Note: the PDK is modified. The flow below ran on IHP SG13G2 with a modified .lib file, in which the cells' delays, pin capacitances and power were randomly rescaled. The results are therefore not those of the original IHP SG13G2. The other PDK files (.lef, .gds, wire RC) are unchanged.

File: config.mk
export PLATFORM = ihp-sg13g2
export DESIGN_NAME = gpac_adc_sample_framer
export DESIGN_NICKNAME = d
export VERILOG_FILES = /design/src/rtl/gpac_adc_sample_framer.sv
export SDC_FILE = /design/constraint.sdc
export NUM_CORES = 1
export LEC_CHECK = 0
export BUFFER_PORTS_ARGS = -buffer_cell sg13g2_buf_4
export CAP_MARGIN = 30
export CORE_MARGIN = 20
export CORE_UTILIZATION = 51
export CTS_BUF_LIST = sg13g2_buf_16
export DETAILED_ROUTE_END_ITERATION = 10
export GPL_ROUTABILITY_DRIVEN = 0
export LIB_FILES = /design/modified/sg13g2_stdcell_typ_1p20V_25C.lib
export PLACE_DENSITY_LB_ADDON = 0.12
export SYNTH_ARGS = -nofsm -noshare
export SYNTH_HDL_FRONTEND = slang
export SYNTH_SLANG_ARGS = --single-unit
File: constraint.sdc
create_clock -name ADC_ENC -period 1.44 [get_ports ADC_ENC]
set_input_delay 0.072 -clock ADC_ENC [delete_from_list [all_inputs] [get_ports ADC_ENC]]
set_output_delay 0.072 -clock ADC_ENC [all_outputs]
set_load 0.01 [all_outputs]
File: src/rtl/gpac_adc_sample_framer.sv
// GPAC ADC sample framer: captures a programmed burst of 14-bit samples after
// START or a TRIGGER rising edge and packs two samples per 32-bit FIFO word.
module gpac_adc_sample_framer #(
  parameter logic [2:0]  HEADER_ID = 3'd0,
  parameter int unsigned CNT_WIDTH = 24,
  parameter int unsigned DLY_WIDTH = 16
) (
  input  logic                 ADC_ENC,
  input  logic                 ADC_RST,
  input  logic [13:0]          ADC_IN,
  input  logic                 START,
  input  logic                 TRIGGER,
  input  logic                 CONF_EN_TRIGGER,
  input  logic [CNT_WIDTH-1:0] CONF_DATA_CNT,
  input  logic [DLY_WIDTH-1:0] CONF_DELAY,
  input  logic                 FIFO_FULL,
  output logic                 FIFO_WRITE,
  output logic [31:0]          FIFO_DATA,
  output logic                 BUSY,
  output logic                 DONE,
  output logic [7:0]           LOST_CNT
);

  localparam logic [1:0] S_IDLE    = 2'd0;
  localparam logic [1:0] S_ARMED   = 2'd1;
  localparam logic [1:0] S_DELAY   = 2'd2;
  localparam logic [1:0] S_CAPTURE = 2'd3;

  logic [1:0]           state_q, state_d;
  logic [CNT_WIDTH-1:0] cnt_q, cnt_d;
  logic [DLY_WIDTH-1:0] dly_q, dly_d;
  logic [DLY_WIDTH-1:0] conf_dly_q, conf_dly_d;
  logic                 trig_q, trig_d;
  logic [13:0]          half_q, half_d;
  logic                 half_vld_q, half_vld_d;
  logic                 sof_q, sof_d;
  logic                 wr_q, wr_d;
  logic [31:0]          data_q, data_d;
  logic                 done_q, done_d;
  logic [7:0]           lost_q, lost_d;

  always_comb begin
    state_d    = state_q;
    cnt_d      = cnt_q;
    dly_d      = dly_q;
    conf_dly_d = conf_dly_q;
    trig_d     = TRIGGER;
    half_d     = half_q;
    half_vld_d = half_vld_q;
    sof_d      = sof_q;
    wr_d       = 1'b0;
    data_d     = data_q;
    done_d     = done_q;
    lost_d     = lost_q;

    // A word is dropped when its write slot coincides with FIFO_FULL
    if (wr_q && FIFO_FULL && (lost_q != 8'hFF))
      lost_d = lost_q + 8'd1;

    case (state_q)
      S_IDLE: begin
        if (START) begin
          conf_dly_d = CONF_DELAY;
          cnt_d      = CONF_DATA_CNT;
          done_d     = 1'b0;
          lost_d     = '0;
          half_vld_d = 1'b0;
          sof_d      = 1'b1;
          if (CONF_DATA_CNT == '0) begin
            done_d = 1'b1;
          end else if (CONF_EN_TRIGGER) begin
            state_d = S_ARMED;
          end else if (CONF_DELAY != '0) begin
            state_d = S_DELAY;
            dly_d   = CONF_DELAY;
          end else begin
            state_d = S_CAPTURE;
          end
        end
      end
      S_ARMED: begin
        if (TRIGGER && !trig_q) begin
          if (conf_dly_q != '0) begin
            state_d = S_DELAY;
            dly_d   = conf_dly_q;
          end else begin
            state_d = S_CAPTURE;
          end
        end
      end
      S_DELAY: begin
        if (dly_q == DLY_WIDTH'(1))
          state_d = S_CAPTURE;
        else
          dly_d = dly_q - DLY_WIDTH'(1);
      end
      default: begin
        cnt_d = cnt_q - CNT_WIDTH'(1);
        if (half_vld_q) begin
          wr_d       = 1'b1;
          data_d     = {HEADER_ID, sof_q, half_q, ADC_IN};
          sof_d      = 1'b0;
          half_vld_d = 1'b0;
        end else if (cnt_q == CNT_WIDTH'(1)) begin
          wr_d   = 1'b1;
          data_d = {HEADER_ID, sof_q, ADC_IN, 14'h0000};
          sof_d  = 1'b0;
        end else begin
          half_d     = ADC_IN;
          half_vld_d = 1'b1;
        end
        if (cnt_q == CNT_WIDTH'(1)) begin
          state_d = S_IDLE;
          done_d  = 1'b1;
        end
      end
    endcase
  end

  always_ff @(posedge ADC_ENC) begin
    if (ADC_RST) begin
      state_q    <= S_IDLE;
      cnt_q      <= '0;
      dly_q      <= '0;
      conf_dly_q <= '0;
      trig_q     <= 1'b0;
      half_q     <= '0;
      half_vld_q <= 1'b0;
      sof_q      <= 1'b0;
      wr_q       <= 1'b0;
      data_q     <= '0;
      done_q     <= 1'b0;
      lost_q     <= '0;
    end else begin
      state_q    <= state_d;
      cnt_q      <= cnt_d;
      dly_q      <= dly_d;
      conf_dly_q <= conf_dly_d;
      trig_q     <= trig_d;
      half_q     <= half_d;
      half_vld_q <= half_vld_d;
      sof_q      <= sof_d;
      wr_q       <= wr_d;
      data_q     <= data_d;
      done_q     <= done_d;
      lost_q     <= lost_d;
    end
  end

  // Strobe is gated by FIFO_FULL in the write cycle itself; data stays registered
  assign FIFO_WRITE = wr_q & ~FIFO_FULL;
  assign FIFO_DATA  = data_q;
  assign BUSY       = (state_q != S_IDLE);
  assign DONE       = done_q;
  assign LOST_CNT   = lost_q;

endmodule

File: ihp-sg13g2_excerpts/config.mk
# From ihp-sg13g2/config.mk (excerpt)
# The design's config.mk overrides what is set with ?=.
export DONT_USE_CELLS += \
sg13g2_lgcp_1 \
sg13g2_sighold \
sg13g2_slgcp_1 \
sg13g2_dfrbp_2
export MIN_ROUTING_LAYER    ?= Metal2
export MAX_ROUTING_LAYER    ?= Metal5
File: ihp-sg13g2_excerpts/tech.lef
# From ihp-sg13g2/lef/sg13g2_tech.lef (excerpt)
LAYER Metal1
  TYPE ROUTING ;
  DIRECTION HORIZONTAL ;
  PITCH 0.42 ;
  WIDTH 0.16 ;
END Metal1
LAYER Metal2
  TYPE ROUTING ;
  DIRECTION VERTICAL ;
  PITCH 0.48 ;
  WIDTH 0.20 ;
END Metal2
LAYER Metal3
  TYPE ROUTING ;
  DIRECTION HORIZONTAL ;
  PITCH 0.42 ;
  WIDTH 0.20 ;
END Metal3
LAYER Metal4
  TYPE ROUTING ;
  DIRECTION VERTICAL ;
  PITCH 0.48 ;
  WIDTH 0.20 ;
END Metal4
LAYER Metal5
  TYPE ROUTING ;
  DIRECTION HORIZONTAL ;
  PITCH 0.42 ;
  WIDTH 0.20 ;
END Metal5
# From ihp-sg13g2/lef/sg13g2_stdcell.lef (excerpt)
SITE CoreSite
  CLASS CORE ;
  SIZE 0.48 BY 3.78 ;
END CoreSite
File: ihp-sg13g2_excerpts/setRC.tcl
# From ihp-sg13g2/setRC.tcl (excerpt)
# Resistance in kohm and capacitance in pF, per um of wire. Final timing uses extracted values instead.
set_layer_rc -layer Metal2 -resistance 2.53519E-03 -capacitance 1.69121E-04
set_layer_rc -layer Metal3 -resistance 1.54329E-03 -capacitance 1.82832E-04
set_layer_rc -layer Metal4 -resistance 6.31424E-04 -capacitance 1.66454E-04
set_layer_rc -layer Metal5 -resistance 6.84051E-04 -capacitance 8.57431E-05
set_wire_rc -signal -resistance 2.07259E-03 -capacitance 1.73072E-04
set_wire_rc -clock -resistance 2.48603E-03 -capacitance 1.44812E-04
File: ihp-sg13g2_excerpts/modified/cells.lib
/* modified .lib: these are not the original PDK's values */
/* An excerpt, not the whole library; the values are the modified ones that the flow read. Cells:
   for some kinds of gate, the type with the most total area after synthesis of the first run. It
   also covers part of the worst setup path after layout of the first run. Some of that path's arcs
   have their delay table, with only the index points near the path's slews and loads. Further
   tables are examples, with their first few index points only. Other cells, attributes and tables
   are omitted. */
/* /design/modified/sg13g2_stdcell_typ_1p20V_25C.lib (modified) */
library (sg13g2_stdcell_typ_1p20V_25C) {
  delay_model : table_lookup;
  capacitive_load_unit (1,pf);
  leakage_power_unit : "1pW";
  time_unit : "1ns";
  voltage_unit : "1V";
  nom_voltage : 1.2;
  power_lut_template (POWER_7x7ds1) {
    variable_1 : input_transition_time;
    variable_2 : total_output_net_capacitance;
  }
  lu_table_template (TIMING_DELAY_7x7ds1) {
    variable_1 : input_net_transition;
    variable_2 : total_output_net_capacitance;
  }
  power_lut_template (passive_POWER_7x1ds1) {
    variable_1 : input_transition_time;
  }
  cell (sg13g2_a21oi_1) {
    area : 9.072;
    cell_leakage_power : 280.469;
    pin (Y) {
      direction : "output";
      function : "!((A1*A2)+B1)";
      timing () {
        related_pin : "A1";
        timing_sense : negative_unate;
        timing_type : combinational;
        cell_rise (TIMING_DELAY_7x7ds1) {
          index_1 ("0.0186, 0.0966");
          index_2 ("0.001, 0.0234, 0.039");
          values ( \
            "0.032368, 0.123305, 0.185428", \
            "0.050127, 0.145702, 0.208117" \
          );
        }
      }
      internal_power () {
        related_pin : "B1";
        rise_power (POWER_7x7ds1) {
          index_1 ("0.0186, 0.0966, 0.174");
          index_2 ("0.001, 0.0234");
          values ( \
            "0.00260164, 0.00312072", \
            "0.00253268, 0.00283201", \
            "0.00271133, 0.0027432" \
          );
        }
      }
    }
    pin (A1) {
      direction : "input";
      capacitance : 0.00298378;
      rise_capacitance : 0.00295606;
      fall_capacitance : 0.0030115;
    }
    pin (A2) {
      direction : "input";
      capacitance : 0.003019;
      rise_capacitance : 0.00306486;
      fall_capacitance : 0.00297313;
    }
    pin (B1) {
      direction : "input";
      capacitance : 0.00284951;
      rise_capacitance : 0.00291931;
      fall_capacitance : 0.00277971;
    }
  }
  cell (sg13g2_and2_1) {
    area : 9.072;
    cell_leakage_power : 206.415;
    pin (X) {
      direction : "output";
      function : "(A*B)";
      timing () {
        related_pin : "A";
        timing_sense : positive_unate;
        timing_type : combinational;
        cell_rise (TIMING_DELAY_7x7ds1) {
          index_1 ("0.0186, 0.0966");
          index_2 ("0.001, 0.0234");
          values ( \
            "0.0623196, 0.126977", \
            "0.092578, 0.15815" \
          );
        }
      }
    }
    pin (A) {
      direction : "input";
      capacitance : 0.00233916;
      rise_capacitance : 0.00234082;
      fall_capacitance : 0.00233748;
    }
    pin (B) {
      direction : "input";
      capacitance : 0.00233323;
      rise_capacitance : 0.00238234;
      fall_capacitance : 0.00228412;
    }
  }
  cell (sg13g2_buf_1) {
    area : 7.2576;
    cell_leakage_power : 244.904;
    pin (X) {
      direction : "output";
      function : "A";
      timing () {
        related_pin : "A";
        timing_sense : positive_unate;
        timing_type : combinational;
        cell_fall (TIMING_DELAY_7x7ds1) {
          index_1 ("0.0186, 0.0966");
          index_2 ("0.001, 0.0234, 0.039, 0.0648");
          values ( \
            "0.0421586, 0.0863128, 0.114219, 0.160134", \
            "0.068385, 0.113709, 0.141668, 0.18762" \
          );
        }
      }
    }
    pin (A) {
      direction : "input";
      capacitance : 0.00183335;
      rise_capacitance : 0.00185711;
      fall_capacitance : 0.00180958;
    }
  }
  cell (sg13g2_dfrbpq_1) {
    area : 48.9888;
    cell_leakage_power : 944.455;
    pin (Q) {
      direction : "output";
      function : "IQ";
      timing () {
        related_pin : "CLK";
        timing_sense : non_unate;
        timing_type : rising_edge;
        cell_fall (TIMING_DELAY_7x7ds1) {
          index_1 ("0.0186, 0.0966");
          index_2 ("0.001, 0.0234, 0.039");
          values ( \
            "0.120342, 0.163112, 0.19011", \
            "0.149677, 0.192545, 0.21965" \
          );
        }
      }
    }
    pin (CLK) {
      direction : "input";
      capacitance : 0.00265889;
      rise_capacitance : 0.00285058;
      fall_capacitance : 0.00243526;
      internal_power () {
        rise_power (passive_POWER_7x1ds1) {
          index_1 ("0.0186, 0.0966");
          values ( \
            "0.0115991, 0.0111935" \
          );
        }
      }
    }
    pin (D) {
      direction : "input";
      capacitance : 0.00136284;
      rise_capacitance : 0.00135315;
      fall_capacitance : 0.00137253;
    }
    pin (RESET_B) {
      direction : "input";
      capacitance : 0.00488319;
      rise_capacitance : 0.00489273;
      fall_capacitance : 0.00487524;
    }
    ff (IQ,IQN) {
      clear : "RESET_B'";
      clocked_on : "CLK";
      next_state : "D";
    }
  }
  cell (sg13g2_inv_1) {
    area : 5.4432;
    cell_leakage_power : 79.384;
    pin (Y) {
      direction : "output";
      function : "!(A)";
      timing () {
        related_pin : "A";
        timing_sense : negative_unate;
        timing_type : combinational;
        cell_rise (TIMING_DELAY_7x7ds1) {
          index_1 ("0.0186, 0.0966");
          index_2 ("0.001, 0.0234, 0.039");
          values ( \
            "0.0178913, 0.0738603, 0.111479", \
            "0.0346551, 0.11082, 0.149938" \
          );
        }
      }
    }
    pin (A) {
      direction : "input";
      capacitance : 0.00212191;
      rise_capacitance : 0.00216021;
      fall_capacitance : 0.00208363;
    }
  }
  cell (sg13g2_mux2_1) {
    area : 18.144;
    cell_leakage_power : 436.02;
    pin (X) {
      direction : "output";
      function : "(!S*A0)+(S*A1)";
      timing () {
        related_pin : "A0";
        timing_sense : positive_unate;
        timing_type : combinational;
        cell_rise (TIMING_DELAY_7x7ds1) {
          index_1 ("0.0186, 0.0966, 0.174");
          index_2 ("0.001, 0.0234");
          values ( \
            "0.0769849, 0.1458", \
            "0.111591, 0.18073", \
            "0.13514, 0.20515" \
          );
        }
      }
    }
    pin (A0) {
      direction : "input";
      capacitance : 0.00278055;
      rise_capacitance : 0.00282301;
      fall_capacitance : 0.00273808;
    }
    pin (A1) {
      direction : "input";
      capacitance : 0.00288461;
      rise_capacitance : 0.0029269;
      fall_capacitance : 0.00284232;
    }
    pin (S) {
      direction : "input";
      capacitance : 0.00505031;
      rise_capacitance : 0.00509659;
      fall_capacitance : 0.00500403;
    }
  }
  cell (sg13g2_nand2_1) {
    area : 7.2576;
    cell_leakage_power : 119.431;
    pin (Y) {
      direction : "output";
      function : "!(A*B)";
      internal_power () {
        related_pin : "B";
        rise_power (POWER_7x7ds1) {
          index_1 ("0.0186, 0.0966, 0.174");
          index_2 ("0.001, 0.0234");
          values ( \
            "0.00205242, 0.00220766", \
            "0.00189191, 0.00206443", \
            "0.00201432, 0.00199954" \
          );
        }
      }
    }
    pin (A) {
      direction : "input";
      capacitance : 0.00239532;
      rise_capacitance : 0.00242994;
      fall_capacitance : 0.0023607;
    }
    pin (B) {
      direction : "input";
      capacitance : 0.00247184;
      rise_capacitance : 0.0025697;
      fall_capacitance : 0.00237397;
    }
  }
  cell (sg13g2_nand4_1) {
    area : 10.8864;
    pin (Y) {
      direction : "output";
      function : "!(A*B*C*D)";
      timing () {
        related_pin : "C";
        timing_sense : negative_unate;
        timing_type : combinational;
        cell_fall (TIMING_DELAY_7x7ds1) {
          index_1 ("0.174, 0.3294");
          index_2 ("0.001, 0.0234");
          values ( \
            "0.0871617, 0.222351", \
            "0.105958, 0.255594" \
          );
        }
      }
    }
    pin (A) {
      direction : "input";
      capacitance : 0.00238295;
      rise_capacitance : 0.00240905;
      fall_capacitance : 0.00235685;
    }
    pin (B) {
      direction : "input";
      capacitance : 0.00249858;
      rise_capacitance : 0.00257879;
      fall_capacitance : 0.00241836;
    }
    pin (C) {
      direction : "input";
      capacitance : 0.00251413;
      rise_capacitance : 0.00260489;
      fall_capacitance : 0.00242337;
    }
    pin (D) {
      direction : "input";
      capacitance : 0.00248945;
      rise_capacitance : 0.00259065;
      fall_capacitance : 0.00238826;
    }
  }
  cell (sg13g2_nor2_1) {
    area : 7.2576;
    cell_leakage_power : 160.042;
    pin (Y) {
      direction : "output";
      function : "!(A+B)";
    }
    pin (A) {
      direction : "input";
      capacitance : 0.00270621;
      rise_capacitance : 0.00268084;
      fall_capacitance : 0.00273157;
    }
    pin (B) {
      direction : "input";
      capacitance : 0.00259796;
      rise_capacitance : 0.00266357;
      fall_capacitance : 0.00253235;
    }
  }
  cell (sg13g2_nor3_2) {
    area : 16.3296;
    pin (Y) {
      direction : "output";
      function : "!(A+B+C)";
      timing () {
        related_pin : "B";
        timing_sense : negative_unate;
        timing_type : combinational;
        cell_rise (TIMING_DELAY_7x7ds1) {
          index_1 ("0.0186, 0.0966");
          index_2 ("0.001, 0.0468");
          values ( \
            "0.0828128, 0.344826", \
            "0.114232, 0.382065" \
          );
        }
      }
      timing () {
        related_pin : "C";
        timing_sense : negative_unate;
        timing_type : combinational;
        cell_rise (TIMING_DELAY_7x7ds1) {
          index_1 ("0.0966, 0.174, 0.3294");
          index_2 ("0.001, 0.0468");
          values ( \
            "0.0889951, 0.362034", \
            "0.107253, 0.401213", \
            "0.132337, 0.477194" \
          );
        }
      }
    }
    pin (A) {
      direction : "input";
      capacitance : 0.00512612;
      rise_capacitance : 0.00506758;
      fall_capacitance : 0.00518467;
    }
    pin (B) {
      direction : "input";
      capacitance : 0.0051191;
      rise_capacitance : 0.00511763;
      fall_capacitance : 0.00512056;
    }
    pin (C) {
      direction : "input";
      capacitance : 0.00495895;
      rise_capacitance : 0.0051114;
      fall_capacitance : 0.00480648;
    }
  }
  cell (sg13g2_nor4_2) {
    area : 21.7728;
    pin (Y) {
      direction : "output";
      function : "!(A+B+C+D)";
      timing () {
        related_pin : "A";
        timing_sense : negative_unate;
        timing_type : combinational;
        cell_rise (TIMING_DELAY_7x7ds1) {
          index_1 ("0.0186, 0.0966");
          index_2 ("0.001, 0.0468");
          values ( \
            "0.142341, 0.494226", \
            "0.174925, 0.527514" \
          );
        }
      }
    }
    pin (A) {
      direction : "input";
      capacitance : 0.0051254;
      rise_capacitance : 0.00506619;
      fall_capacitance : 0.00518461;
    }
    pin (B) {
      direction : "input";
      capacitance : 0.00508827;
      rise_capacitance : 0.00507283;
      fall_capacitance : 0.00510371;
    }
    pin (C) {
      direction : "input";
      capacitance : 0.00504813;
      rise_capacitance : 0.00507313;
      fall_capacitance : 0.00502313;
    }
    pin (D) {
      direction : "input";
      capacitance : 0.00492523;
      rise_capacitance : 0.00508963;
      fall_capacitance : 0.00476084;
    }
  }
  cell (sg13g2_o21ai_1) {
    area : 9.072;
    cell_leakage_power : 189.96;
    pin (Y) {
      direction : "output";
      function : "!((A1+A2)*B1)";
      timing () {
        related_pin : "A1";
        timing_sense : negative_unate;
        timing_type : combinational;
        cell_fall (TIMING_DELAY_7x7ds1) {
          index_1 ("0.0966, 0.174");
          index_2 ("0.001, 0.0234");
          values ( \
            "0.0563734, 0.135947", \
            "0.0692122, 0.158849" \
          );
        }
      }
    }
    pin (A1) {
      direction : "input";
      capacitance : 0.00289953;
      rise_capacitance : 0.00297919;
      fall_capacitance : 0.00281987;
    }
    pin (A2) {
      direction : "input";
      capacitance : 0.00287292;
      rise_capacitance : 0.00303368;
      fall_capacitance : 0.00271215;
    }
    pin (B1) {
      direction : "input";
      capacitance : 0.00276028;
      rise_capacitance : 0.00283767;
      fall_capacitance : 0.00268289;
    }
  }
  cell (sg13g2_or4_1) {
    area : 14.5152;
    cell_leakage_power : 184.922;
    pin (X) {
      direction : "output";
      function : "(A+B+C+D)";
      timing () {
        related_pin : "A";
        timing_sense : positive_unate;
        timing_type : combinational;
        cell_rise (TIMING_DELAY_7x7ds1) {
          index_1 ("0.0186, 0.0966");
          index_2 ("0.001, 0.0234");
          values ( \
            "0.049987, 0.101521", \
            "0.0818662, 0.133287" \
          );
        }
      }
    }
    pin (A) {
      direction : "input";
      capacitance : 0.00212204;
      rise_capacitance : 0.00213284;
      fall_capacitance : 0.00211124;
    }
    pin (B) {
      direction : "input";
      capacitance : 0.00204766;
      rise_capacitance : 0.00207645;
      fall_capacitance : 0.00201889;
    }
    pin (C) {
      direction : "input";
      capacitance : 0.0020208;
      rise_capacitance : 0.0020626;
      fall_capacitance : 0.001979;
    }
    pin (D) {
      direction : "input";
      capacitance : 0.00195348;
      rise_capacitance : 0.00203899;
      fall_capacitance : 0.00186797;
    }
  }
  cell (sg13g2_tiehi) {
    area : 7.2576;
    cell_leakage_power : 72.5826;
    pin (L_HI) {
      direction : "output";
      function : "1";
    }
  }
  cell (sg13g2_xnor2_1) {
    area : 14.5152;
    cell_leakage_power : 237.616;
    pin (Y) {
      direction : "output";
      function : "!(A^B)";
      timing () {
        related_pin : "A";
        timing_sense : non_unate;
        timing_type : combinational;
        cell_rise (TIMING_DELAY_7x7ds1) {
          index_1 ("0.0186, 0.0966, 0.174");
          index_2 ("0.001, 0.0234");
          values ( \
            "0.056028, 0.192007", \
            "0.0843959, 0.22514", \
            "0.102019, 0.253758" \
          );
        }
      }
    }
    pin (A) {
      direction : "input";
      capacitance : 0.00432878;
      rise_capacitance : 0.00435433;
      fall_capacitance : 0.00430322;
    }
    pin (B) {
      direction : "input";
      capacitance : 0.003918;
      rise_capacitance : 0.0039344;
      fall_capacitance : 0.0039016;
    }
  }
}
Results with the modified .lib:
### After elaboration in Yosys (flattened, before gate mapping)

Cells that the tools add are included.

| storage, ports and cells | value |
|---|---|
| register bits | 117 |
| output and inout port bits | 43 |

| cells by class | value |
|---|---|
| add/sub/neg operators | 3 |
| eq/ne operators | 13 |
| muxes and demuxes | 38 |
| bitwise logic cells | 6 |
| reductions and logical operators | 25 |

Operators by type and width:

| operator | number |
|---|---|
| 2-to-1 mux 16 bit | 7 |
| 2-to-1 mux 32 bit | 2 |
| case mux 16 bit (3 select lines) | 1 |
| case mux 24 bit (2 select lines) | 1 |
| nonzero test 16 bit | 2 |
| equality test 24 x 1 -> 1 bit, second input constant | 1 |
| logical NOT 24 bit | 1 |
| 2-to-1 mux 24 bit | 1 |
| 2-to-1 mux 8 bit | 3 |
| subtractor 24 x 1 -> 24 bit, second input constant | 1 |
| equality test 16 x 1 -> 1 bit, second input constant | 1 |
| inequality test 2 bit, second input constant | 8 |
| subtractor 16 x 1 -> 16 bit, second input constant | 1 |
| 2-to-1 mux 1 bit | 13 |
| 2-to-1 mux 2 bit | 6 |
| AND reduction 3 bit | 3 |
| adder 8 x 1 -> 8 bit, second input constant | 1 |
| inequality test 8 bit, second input constant | 1 |
| AND reduction 8 bit | 1 |
| case mux 1 bit (2 select lines) | 3 |
| case mux 2 bit (3 select lines) | 1 |
| AND reduction 2 bit | 3 |
| nonzero test 2 bit | 3 |
| nonzero test 3 bit | 2 |
| 12 further kinds | 18 |

### Logic depth before layout (Yosys ltp)

Gate-level depths: netlist of the first run.

| logic depth | value |
|---|---|
| depth after elaboration | 6 |
| depth in mapped cells | 11 |
| mapped depth without buffers | 7 |

### Worst setup path after synthesis of the first run

No wires, ideal clock.

| timing path | value |
|---|---|
| path type | reg-to-reg |
| from | reg cnt_q[12] |
| to | reg data_q[10], in the netlist FIFO_DATA[10] |
| data arrival time | 1042 ps |
| path slack | 308 ps |
| cell stages (with the launch flop) | 11 |
| path through | dfrbpq_1 -> buf_8 -> nor4_2 -> nand4_1 -> nor3_2 -> o21ai_1 -> buf_4 -> and2_1 -> buf_4 -> buf_16 -> a21o_1 |

| between the ends | value |
|---|---|
| word-level cells in the longest chain between the ends | 3 |

RTL lines:

| element | line | text |
|---|---|---|
| from (decl) | 30 | `logic [CNT_WIDTH-1:0] cnt_q, cnt_d;` |
| from (signal assigned) | 136 | `cnt_q <= cnt_d;` |
| equality test 24 x 1 -> 1 bit | 104 | `end else if (cnt_q == CNT_WIDTH'(1)) begin` |
| nonzero test 2 bit (no source line) | - |  |
| AND reduction 2 bit (no source line) | - |  |
| to (signal assigned) | 144 | `data_q <= data_d;` |
| to (decl) | 38 | `logic [31:0] data_q, data_d;` |

No other way between the ends.
A chain may end at the register's enable or synchronous reset.

### Worst setup path after layout of the first run

| timing path | value |
|---|---|
| from | reg cnt_q[10] |
| to | reg data_q[25], in the netlist FIFO_DATA[25] |

Same word-level chain as after synthesis.

### Cells and area after synthesis of the first run, for the excerpt's cell types

Cells by type:

| cell type | number | area (sq um) |
|---|---|---|
| dfrbpq_1 | 114 | 5584.7 |
| a21oi_1 | 66 | 598.8 |
| nand2_1 | 77 | 558.8 |
| mux2_1 | 29 | 526.2 |
| nor2_1 | 68 | 493.5 |
| o21ai_1 | 48 | 435.5 |
| buf_1 | 41 | 297.6 |
| nor3_2 | 14 | 228.6 |
| and2_1 | 22 | 199.6 |
| nor4_2 | 6 | 130.6 |
| xnor2_1 | 7 | 101.6 |
| inv_1 | 18 | 98.0 |
| nand4_1 | 7 | 76.2 |
| or4_1 | 4 | 58.1 |
| tiehi | 1 | 7.3 |
| other types (22) | 225 | 2563.2 |
| total | 747 | 11958.2 |

### Slew, load and delay along the final worst setup path of the first run

Loads are pin plus wire capacitance. Wire resistance can move a delay away from a plain table lookup.

| start of the path | value |
|---|---|
| path type | reg-to-reg |
| launch clock arrival | 0.2043 ns |

Arcs:

| cell type | arc | edges | input wire delay (ns) | slew at the input (ns) | fanout | load (pF) | arc delay (ns) |
|---|---|---|---|---|---|---|---|
| dfrbpq_1 | CLK to Q | rise to fall | 0.0000 | 0.0150 | 3 | 0.0169 | 0.1492 |
| nor4_2 | A to Y | fall to rise | 0.0002 | 0.0465 | 2 | 0.0111 | 0.2319 |
| nand4_1 | C to Y | rise to fall | 0.0002 | 0.1950 | 3 | 0.0126 | 0.1607 |
| nor3_2 | C to Y | fall to rise | 0.0001 | 0.1298 | 2 | 0.0101 | 0.1529 |
| o21ai_1 | A1 to Y | rise to fall | 0.0002 | 0.1416 | 3 | 0.0099 | 0.0978 |
| buf_1 | A to X | fall to fall | 0.0001 | 0.0658 | 1 | 0.0088 | 0.0736 |
| buf_1 | A to X | fall to fall | 0.0002 | 0.0297 | 8 | 0.0313 | 0.1043 |
| nor2b_1 | B_N to Y | fall to fall | 0.0002 | 0.0820 | 1 | 0.0086 | 0.1340 |
| nor3_2 | B to Y | fall to rise | 0.0001 | 0.0515 | 1 | 0.0050 | 0.1189 |

| end of the path | value |
|---|---|
| data arrival time | 1.4287 ns |
| required time | 1.5322 ns |
| path slack | 0.1035 ns |

Results with the modified .lib:
==> results by group, run 1 <==
Floorplanning
  • Initial Util: 0.531
  • Core footprint: 0.0225 mm2
  • Die W: 193 um
  • Tapcells: 0
  • # rows: 39
  • Top Ports: between 100 and 150
  • Die area: 0.0373 mm2
  • Die Ht: 193 um

Route
  • Initial detailed-routing violation count: 355
  • Vias/cell: 5.78
  • ANT nets after route: 0
  • Drt wl/cell: 24.8 um
  • Vias: 6148
  • DRC viols: 0
  • Routed wire length: around 26000 um
  • DRT Pass-1 Iters: 4

Finish
  • Area grow syn2layout: 41.0%
  • Fill count: ~970
  • Diodes inserted: 0
  • Final #Nets: 1111
  • Share of layout cells above drive strength 1: 0.169

GRT
  • Number of global-route vias before repair: 6308
  • Largest net degree at the start of global routing: 17
  • First-pass GRT wire length: approximately 41000 um
  • Metal2 usage: 0.241
  • Metal4 Use GR: 0
  • Busiest grt layer: Metal2
  • Initial antenna violation count: 0
  • GRT overflow: 0
  • GR Layer Usage Metal3: 0.154
  • All-Layer GR Usage: 0.0962

Run status
  • Status: finished, violations left
  • Violated checks: fanout limit

Yosys
  • Number of distinct library cells after synthesis: 37
  • XOR/XNOR share of the synthesized area: 0.0158
  • Post-Synthesis Cells: 747
  • Largest family of logic cells by synthesized area: simple AND/OR/NAND/NOR gates
  • Simple-Gate Fraction of Synth Area: 0.261
  • Synth Flop Type: dfrbpq_1
  • Synth Warn #: 1
  • Post-Synthesis Cell Area: about 0.012 mm2
  • Compound-Gate Fraction of Synth Area: 0.144
  • Sequential fraction of the synthesis area: 0.467
  • Multiplexer area fraction after synthesis: 0.0440
  • Seq cells post-synth: 114
  • Avg Cell Area, Syn: 16.0 um2

Timing
  • Number of max-fanout violations in the final report: 1
  • Period Utilization, post-route: 0.928
  • Slew headroom: 0.847
  • Slew Viols, Final: 0
  • Final Hold Vio Count: 0
  • FMAX: 748 MHz
  • RSZ-0062 raised after global routing: yes
  • Clk_skew: 0.00703 ns
  • Hold_ws: 0.0168 ns
  • Period minus WS final: 1.34 ns
  • Least-Margin Pin Slew: 0.384 ns
  • Final Setup Violations: 0
  • Setup ws final: 0.103 ns

Setup path
  • R2r setup slk: between 0.1 and 0.15 ns
  • Reg-to-reg critical path startpoint: cnt_q[10]
  • Worst path cell trace: nor4_2 -> nand4_1 -> nor3_2 -> o21ai_1 -> buf_1 -> buf_1 -> nor2b_1 -> nor3_2
  • Crit Path Category: flip-flop to flip-flop
  • WP buf/inv: 2
  • Slowest cell on crit path: nor4_2
  • Crit-path max cell delay: about 0.23 ns
  • Crit. End Element: flip-flop
  • Worst path arrival time: around 1.4 ns
  • CP Launch Type: flip-flop
  • Crit-path max FO: 8
  • Critical Path RT: 1.53 ns
  • Crit path max-delay family: simple AND/OR/NAND/NOR gates
  • Critical Path Start: cnt_q[10]

Power and ir drop
  • VDD IR max: 7960 uV
  • Leak: 812 nW
  • Pwr Density: 759 mW/mm2

Clock tree
  • Clock Sinks: 114
  • CTS tree: done
  • H-tree Lvls: 5
  • Later-pin clock latency in the skew report: ~0.21 ns
  • CTS Root Cell: buf_16
  • Reg clk slew, reported paths: 0.01 ns
  • Num CTS Buffers: 49
  • CTS max path bufs: 3

Worst hold path
  • Hold path start: CONF_DELAY[4]
  • Hold Crit Class: input port to flip-flop

Run
  • Max Cap Viol: 0

Placed design
  • Post-DP HPWL: 20000 um
  • I/O Buffers: a little under 100
  • Pre-CTS WS: just over 0.06 ns
==> cells by family (layout without fill, tap and decap cells) <==
family	count (synthesis)	in the layout
AO/OA/AOI/OAI	168	168
XOR/XNOR	13	13
buffers and inverters	85	286
flip-flops	114	114
multiplexers	29	29
other	2	117
AND/OR/NAND/NOR	336	336
==> final timing paths <==
path                                  endpoint  cells past startpoint
worst max register to register   FIFO_DATA[25]                      8
worst max-delay path             FIFO_DATA[25]                      8
worst min register to register  conf_dly_q[14]                      2
worst min-delay path             conf_dly_q[4]                      3
==> sequential cells by signal, summed over array words and instances, names as in the netlist, 2 cells and up <==
| register | count |
|---|---|
| half_q | 14 |
| LOST_CNT | 8 |
| conf_dly_q | 16 |
| FIFO_DATA | 29 |
| dly_q | 16 |
| cnt_q | 24 |
| state_q | 2 |
==> power by group <==
group          switching, mW  internal, mW  total, mW
logic                  0.955         0.737       1.69
clock network           1.41          4.57       5.98
registers              0.182          4.95       5.13
==> final cells by class <==
type | count | area, um2 | area share
flip-flops and latches | 114 | 5580 | 0.331
multi-input cells | 546 | 5570 | 0.330
repair buffers | 204 | 2450 | 0.145
clock buffers | 49 | 2220 | 0.132
tie cells | 117 | 849 | 0.0504
inverters | 19 | 109 | 0.00646
clock inverters | 14 | 76.2 | 0.00452
==> layout by cell type (no fill, tap or decap), types with 3 or more instances in the layout <==
cell / count
a221oi_1: 13
tielo: 3
nand2_1: 77
a21oi_1: 66
nor3_1: 27
buf_16: 49
nor2_1: 68
mux2_1: 29
dlygate4sd3_1: 27
or4_1: 4
nand3_1: 17
buf_4: 99
nand4_1: 7
nor4_2: 7
o21ai_1: 48
nor2_2: 3
dfrbpq_1: 114
xor2_1: 6
nand2b_1: 27
buf_2: 5
inv_1: 32
a22oi_1: 14
and2_1: 22
or2_1: 6
nor2b_1: 22
or3_1: 4
tiehi: 114
and4_1: 9
nor4_1: 16
xnor2_1: 7
a21o_1: 27
nor3_2: 15
buf_1: 73
==> per-stage QoR <==
step	cells	util	power (mW)	cell area, um2	setup TNS [ns]
5_1_grt	1063	0.749	13.2	16900	-0.0157
3_5_place_dp	970	0.626	6.74	14100	0
4_1_cts	1060	0.747	12.8	16800	0
6_report	1063	0.749	12.8	16900	0
3_3_place_gp	970	0.626	6.70	14100	0
2_1_floorplan	862	-	6.29	12800	0
==> synth_stat cells (all sizes together), types with 7 or more instances <==
master,number,share of area
nand3,17,0.013
nand2,77,0.047
nor4,23,0.026
inv,19,0.0091
nor3,42,0.040
a21oi,66,0.050
a221oi,13,0.016
o21ai,48,0.036
a22oi,14,0.013
buf,66,0.059
and2,22,0.017
nand2b,27,0.020
dfrbpq,114,0.47
nor2b,23,0.018
mux2,29,0.044
a21o,27,0.029
nor2,71,0.044
and4,9,0.011
nand4,7,0.0064
xnor2,7,0.0085
==> worst register-to-register path, stage by stage, from the launching register on <==
cell      delay, ns
dfrbpq_1       0.15
nor4_2         0.23
nand4_1        0.16
nor3_2         0.15
o21ai_1        0.10
buf_1          0.07
buf_1          0.10
nor2b_1        0.13
nor3_2         0.12
==> timing repair <==
action,4_1_cts,5_1_grt
hold buffers,27,0
gates resized for setup,0,2
setup buffers,0,3
endpoints found under the setup margin,0,36
hold endpoints to repair,27,0
==> layer usage <==
| metal | wire, um | vias to the layer above |
|---|---|---|
| Metal2 | 13700 | 2790 |
| Metal3 | 11800 | 164 |
| Metal5 | 0 | - |
| Metal1 | - | 3194 |
| Metal4 | 904 | 0 |
Power figures use the tool's default switching activity.
==> run 2, diff against run 1 <==
- ABC_AREA: default -> 1
Results with the modified .lib:
==> results by group, run 2 <==
Finish
  • Commonest non-fill, non-tap cell in the layout: nand2_1
  • Most frequent cells in the layout: nand2_1 (239), inv_1 (192), dfrbpq_1 (114), tiehi (114), a21oi_1 (107)
  • Cell area after layout: 0.0175 mm2 (+4.0%)
  • Final #Nets: 1329 (+20%)
  • Area grow syn2layout: 37.9%
  • Non-Filler Instances: 1281 (+21%)
  • Area taken by multi-input logic gates: 0.00536 mm2 (-3.8%)
  • Fill count: 1182 (+22%)
  • Register area: 0.00558 mm2 (unchanged)
  • Number of flip-flops in the largest register: 29 (unchanged)
  • Diodes inserted: 0 (unchanged)
  • Util after Layout: 0.718 (-0.0308)
  • Share of layout cells above drive strength 1: 0.163 (-0.00618)

Setup path
  • Crit-path max cell delay: 0.18 ns (-0.05 ns)
  • Crit. End Element: flip-flop
  • WP buf/inv: 4 (+2)
  • Critical Path RT: 1.55 ns (+0.02 ns)
  • Worst path cell trace: inv_4 -> nand2_2 -> nand2_1 -> inv_1 -> nand2_1 -> buf_1 -> buf_1 -> o21ai_1 -> a21oi_1
  • Crit-path max FO: 8 (unchanged)
  • Reg-to-reg critical path startpoint: state_q[0]
  • Worst path arrival time: 1.27 ns (-0.16 ns)
  • Critical Path Start: state_q[0]
  • Crit path max-delay family: buffers and inverters
  • Slowest cell on crit path: dfrbpq_1
  • CP Launch Type: flip-flop
  • Crit Path Category: flip-flop to flip-flop

Yosys
  • Synth Warn #: 1 (unchanged)
  • Top post-synthesis cells by area: dfrbpq_1 (44%), nand2_1 (14%), a21oi_1 (7.6%), inv_1 (7.6%), o21ai_1 (5.1%)
  • Yosys top cell area share: 0.439 (-0.0278)
  • Top cells by count, synth: nand2_1 (239), inv_1 (178), dfrbpq_1 (114), a21oi_1 (107), o21ai_1 (71)
  • Number of distinct library cells after synthesis: 28 (-24%)
  • Seq cells post-synth: 114 (unchanged)
  • Avg Cell Area, Syn: 13.1 um2 (-18%)
  • Synth Flop Type: dfrbpq_1
  • Post-Synthesis Cell Area: 0.0127 mm2 (+6.3%)
  • Most common cell in the synthesized netlist: nand2_1
  • Area leader, netlist: dfrbpq_1
  • Sequential fraction of the synthesis area: 0.439 (-0.0278)
  • Post-Synthesis Cells: 971 (+30%)

Timing
  • Slew Viols, Final: 0 (unchanged)
  • Number of max-fanout violations in the final report: 1 (unchanged)
  • Least-Margin Pin Slew: 0.224 ns (-0.160 ns)
  • FMAX: 860 MHz (+15%)
  • Final TNS setup: 0 ns (unchanged)
  • Final Setup Violations: 0 (unchanged)
  • Period Utilization, post-route: 0.807 (-0.121)
  • Slew headroom: 0.910 (+0.0636)
  • Clk_skew: 0.0129 ns (+0.00590 ns)
  • Final Hold Vio Count: 0 (unchanged)
  • Period minus WS final: 1.16 ns (-0.174 ns)
  • Setup ws final: 0.278 ns (+0.174 ns)
  • RSZ-0062 raised after global routing: no
  • Hold_ws: 0.0298 ns (+0.0130 ns)

Placed design
  • Post-DP HPWL: 20300 um (+1.1%)
  • Pre-CTS WS: 0.286 ns (+0.225 ns)
  • Placed standard-cell area: 0.0149 mm2 (+5.6%)
  • I/O Buffers: 99 (unchanged)
  • Placed Cells: 1196 (+23%)

Route
  • Drt wl/cell: 21.0 um (-15%)
  • DRT Pass-1 Iters: 5 (+1)
  • Routed wire length: 27000 um (+2.2%)
  • DRC viols: 0 (unchanged)
  • Vias: 6730 (+9.5%)
  • Initial detailed-routing violation count: 336 (-5.4%)
  • Vias/cell: 5.25 (-9.2%)
  • ANT nets after route: 0 (unchanged)

Floorplanning
  • Die Ht: 198 um (+2.5%)
  • # rows: 41 (+5.1%)
  • Tapcells: 0 (unchanged)
  • Die W: 198 um (+2.5%)
  • Core footprint: 0.0244 mm2 (+8.4%)
  • Die area: 0.0392 mm2 (+5.0%)
  • Initial Util: 0.521 (-0.0103)
  • Top Ports: 103 (unchanged)

Clock tree
  • CTS Root Cell: buf_16
  • Later-pin clock latency in the skew report: 0.21 ns (about the same)
  • CTS max path bufs: 3 (unchanged)
  • H-tree Lvls: 5 (unchanged)
  • Reg clk slew, reported paths: 0.02 ns (about the same)
  • Clock Sinks: 114 (unchanged)
  • Num CTS Buffers: 49 (unchanged)
  • CTS tree: done
  • Post-CTS setup buffers: 0 (unchanged)
  • Post-CTS Resized: 0 (unchanged)

Power and ir drop
  • Total chip power: 14.2 mW (+11%)
  • VDD IR max: 101000 uV (+1200%)
  • Leak: 881 nW (+8.6%)
  • Pwr Density: 808 mW/mm2 (+6.3%)

Worst hold path
  • Hold path start: CONF_DELAY[6]
  • Hold Crit Class: input port to flip-flop

GRT
  • Number of global-route vias before repair: 6824 (+8.2%)
  • Largest net degree at the start of global routing: 17 (unchanged)
  • Initial antenna violation count: 0 (unchanged)
  • First-pass GRT wire length: 43300 um (+4.7%)
  • GRT overflow: 0 (unchanged)
  • All-Layer GR Usage: 0.0948 (-0.00137)

Run status
  • Status: finished, violations left
  • Violated checks: fanout limit

Run
  • Max Cap Viol: 0 (unchanged)
[run 2: changes by cell type after synthesis, sizes merged, moves of 42 or more]
cell	change
nor3	-42
inv	+186
nand3	+49
a21oi	+53
nor2	-68
nand2	+183
[run 2: routing by layer]
layer   wire [um]  vias to the layer above  track usage  part of all wire
Metal5         44                        -            0            0.0016
Metal4        771                        3     0.000569             0.029
Metal3      11500                      136        0.145              0.43
Metal2      14700                     2973        0.245              0.54
Metal1          -                     3618            -                 -
[run 2: path summary, 6_finish.rpt]
path,endpoint,slack (ns),depth (start not counted)
max,cnt_q[0],0.28,9
min,conf_dly_q[6],0.03,3
max reg2reg,cnt_q[0],0.28,9
min reg2reg,FIFO_DATA[21],0.21,2
[run 2: kinds of logic (layout without fill, tap and decap cells)]
group	count (synthesis)	count (layout)	share of synthesized area
flops	114	114	0.439
buf+inv	252	447	0.138
other cells	2	117	0.00114
mux	14	14	0.0200
simple gates	389	389	0.251
compound gates	200	200	0.151
[run 2: worst register-to-register path: stages (launching register included)]
cell,delay (ns)
dfrbpq_1,0.18
inv_4,0.04
nand2_2,0.04
nand2_1,0.13
inv_1,0.15
nand2_1,0.12
buf_1,0.17
buf_1,0.13
o21ai_1,0.09
a21oi_1,0.03
[run 2: layout make-up]
cell class,instances,share of cell area
inverters,205,0.0699
clock inverters,14,0.00435
repair buffers,179,0.126
multi-input cells,603,0.306
flip-flops and latches,114,0.319
tie cells,117,0.0484
clock buffers,49,0.127
[run 2: timing repair]
action | in CTS | in global routing
setup endpoints to repair | 0 | 0
hold buffers | 20 | 2
endpoints found under the hold margin | 32 | 3
[run 2: where the power goes]
| group | internal [mW] | switching, mW | total (mW) |
|---|---|---|---|
| Combinational | 1.14 | 1.71 | 2.85 |
| Clock | 4.57 | 1.40 | 5.98 |
| Sequential | 5.16 | 0.169 | 5.33 |
==> run 3, diff against run 2 <==
- clock period: 1.44 -> 0.9 ns (I/O delays scaled with it)
Results with the modified .lib:
==> results by group, run 3 (synthesis gave the netlist of run 2 again) <==
Finish
  • Fill count: 1038 (-12%)
  • Area grow syn2layout: 50.3%
  • Diodes inserted: 0 (unchanged)
  • Cell area after layout: 0.0191 mm2 (+9.0%)
  • Final #Nets: 1442 (+8.5%)
  • Util after Layout: 0.783 (+0.0648)
  • Non-Filler Instances: 1394 (+8.8%)
  • Most frequent cells in the layout: nand2_1 (210), inv_1 (170), buf_1 (115), tiehi (114), dfrbpq_1 (110)
  • Share of layout cells above drive strength 1: 0.240 (+0.0764)
  • Number of flip-flops in the largest register: 29 (unchanged)
  • Register area: 0.00559 mm2 (+0.13%)
  • Commonest non-fill, non-tap cell in the layout: nand2_1
  • Area taken by multi-input logic gates: 0.00558 mm2 (+4.1%)

Power and ir drop
  • VDD IR max: 38700 uV (-62%)
  • Internal power: 18.3 mW (+69%)
  • Net Sw Frac: 0.239 (+0.00769)
  • Pwr Density: 1260 mW/mm2 (+56%)
  • P_sw: 5.77 mW (+76%)
  • Total chip power: 24.1 mW (+70%)
  • Clk pwr share: 0.398 (-0.024)
  • Combinational Power Share: 0.249 (+0.048)
  • Leak: 832 nW (-5.6%)
  • Sequential share of power: 0.353 (-0.023)

Worst hold path
  • Hold Crit Class: input port to flip-flop

Timing
  • Hold_ws: 0.0165 ns (-0.0133 ns)
  • Number of max-fanout violations in the final report: 1 (unchanged)
  • Final Hold Vio Count: 0 (unchanged)
  • Period minus WS final: 1.01 ns (-0.156 ns)
  • RSZ-0062 raised after global routing: yes
  • Final TNS setup: -2.87 ns (-2.87 ns)
  • Slew headroom: 0.913 (+0.00221)
  • Period Utilization, post-route: 1.12 (+0.311)
  • Slew Viols, Final: 0 (unchanged)
  • Final Setup Violations: 51 (+51)
  • Clk_skew: 0.0112 ns (-0.00169 ns)
  • FMAX: 994 MHz (+15%)
  • Setup ws final: -0.106 ns (-0.384 ns)
  • Least-Margin Pin Slew: 0.219 ns (-0.00554 ns)

Route
  • ANT nets after route: 0 (unchanged)
  • Routed wire length: 30900 um (+15%)
  • Vias: 7433 (+10%)
  • Drt wl/cell: 22.2 um (+5.4%)
  • DRC viols: 0 (unchanged)
  • Vias/cell: 5.33 (+1.5%)
  • Initial detailed-routing violation count: 374 (+11%)
  • DRT Pass-1 Iters: 5 (unchanged)

Clock tree
  • Clock Sinks: 114 (unchanged)
  • Later-pin clock latency in the skew report: 0.21 ns (about the same)
  • Num CTS Buffers: 49 (unchanged)
  • CTS Root Cell: buf_16
  • H-tree Lvls: 5 (unchanged)
  • Reg clk slew, reported paths: 0.02 ns (about the same)
  • CTS max path bufs: 3 (unchanged)
  • CTS tree: done

Floorplanning
  • Die W: 198 um (unchanged)
  • Top Ports: 103 (unchanged)
  • Initial Util: 0.521 (unchanged)
  • Die Ht: 198 um (unchanged)
  • Die area: 0.0392 mm2 (unchanged)
  • # rows: 41 (unchanged)
  • Tapcells: 0 (unchanged)
  • Core footprint: 0.0244 mm2 (unchanged)

GRT
  • All-Layer GR Usage: 0.0981 (+0.00329)
  • Largest net degree at the start of global routing: 17 (unchanged)
  • GR Layer Usage Metal3: 0.147 (+0.00132)
  • First-pass GRT wire length: 45200 um (+4.2%)
  • Number of global-route vias before repair: 7235 (+6.0%)
  • Busiest grt layer: Metal2
  • GRT overflow: 0 (unchanged)
  • Metal2 usage: 0.257 (+0.0119)
  • Initial antenna violation count: 0 (unchanged)
  • Metal4 Use GR: 0.00193 (+0.00137)

Run status
  • Violated checks: fanout limit, setup timing
  • Status: finished, violations left

Setup path
  • CP Launch Type: flip-flop
  • Crit Path Category: flip-flop to flip-flop
  • Worst path arrival time: 1.12 ns (-0.15 ns)
  • Crit. End Element: flip-flop
  • Crit-path max FO: 6 (-2)
  • Critical Path RT: 1.01 ns (-0.54 ns)

Placed design
  • Post-DP HPWL: 21200 um (+4.5%)
  • I/O Buffers: 99 (unchanged)
  • Pre-CTS WS: -0.0397 ns (-0.326 ns)
  • Placed Cells: 1276 (+6.7%)
  • Placed standard-cell area: 0.0155 mm2 (+4.1%)

Run
  • Max Cap Viol: 0 (unchanged)
-- run 3: changes by cell type in the layout (fill, tap and decap cells not counted), moves of 20 or more --
cell and delta:
a21oi_2 +21, buf_2 +25, a21oi_1 -21, inv_1 -22, nand2_2 +29, nand2_1 -29
buf_1 +57, buf_8 +23, inv_2 +20
-- run 3: routing by layer --
| metal | part of all wire | vias to the layer above | wire length (um) |
|---|---|---|---|
| Metal1 | - | 3851 | - |
| Metal2 | 0.56 | 3318 | 17300 |
| Metal3 | 0.39 | 258 | 12100 |
| Metal4 | 0.047 | 6 | 1440 |
| Metal5 | 0.0018 | - | 57 |
-- run 3: cell type report --
cell class / instances / area share
inverters: 205 / 0.0665
clock inverters: 14 / 0.00399
repair buffers: 292 / 0.184
clock buffers: 49 / 0.116
flip-flops and latches: 114 / 0.293
tie cells: 117 / 0.0444
multi-input cells: 603 / 0.292
-- run 3: path summary, 6_finish.rpt --
check                 start             end  slack [ns]  cells past startpoint
max reg2reg       cnt_q[19]   FIFO_DATA[20]       -0.11                     13
max               cnt_q[19]   FIFO_DATA[20]       -0.11                     13
min          CONF_DELAY[15]  conf_dly_q[15]        0.02                      3
min reg2reg   FIFO_DATA[25]   FIFO_DATA[25]        0.21                      2
-- run 3: power by group through the flow --
stage / logic [mW] / registers (mW) / clock network [mW]
floorplan: 3.52 / 8.46 / 0
global placement: 4.81 / 8.49 / 0
detailed placement: 4.87 / 8.51 / 0
CTS: 5.24 / 8.48 / 9.60
global route: 6.63 / 8.55 / 9.89
finish: 6.01 / 8.50 / 9.58
-- run 3: critical path, stage by stage, from the launching register on --
cell and delay, ns:
dfrbpq_1 0.13, inv_1 0.03, nand3b_1 0.07, inv_2 0.04
nand4_1 0.07, buf_1 0.07, inv_2 0.03, nand3_1 0.09
nand2_2 0.04, nand2_2 0.10, buf_8 0.09, buf_1 0.06
o21ai_1 0.08, a21oi_1 0.03
-- run 3: timing repair --
item,in CTS,in global routing
hold buffers,29,0
endpoints found under the setup margin,37,84
pin swaps,7,39
cloned,0,0
setup buffers,22,22
gates resized for setup,18,131
hold endpoints to repair,43,0
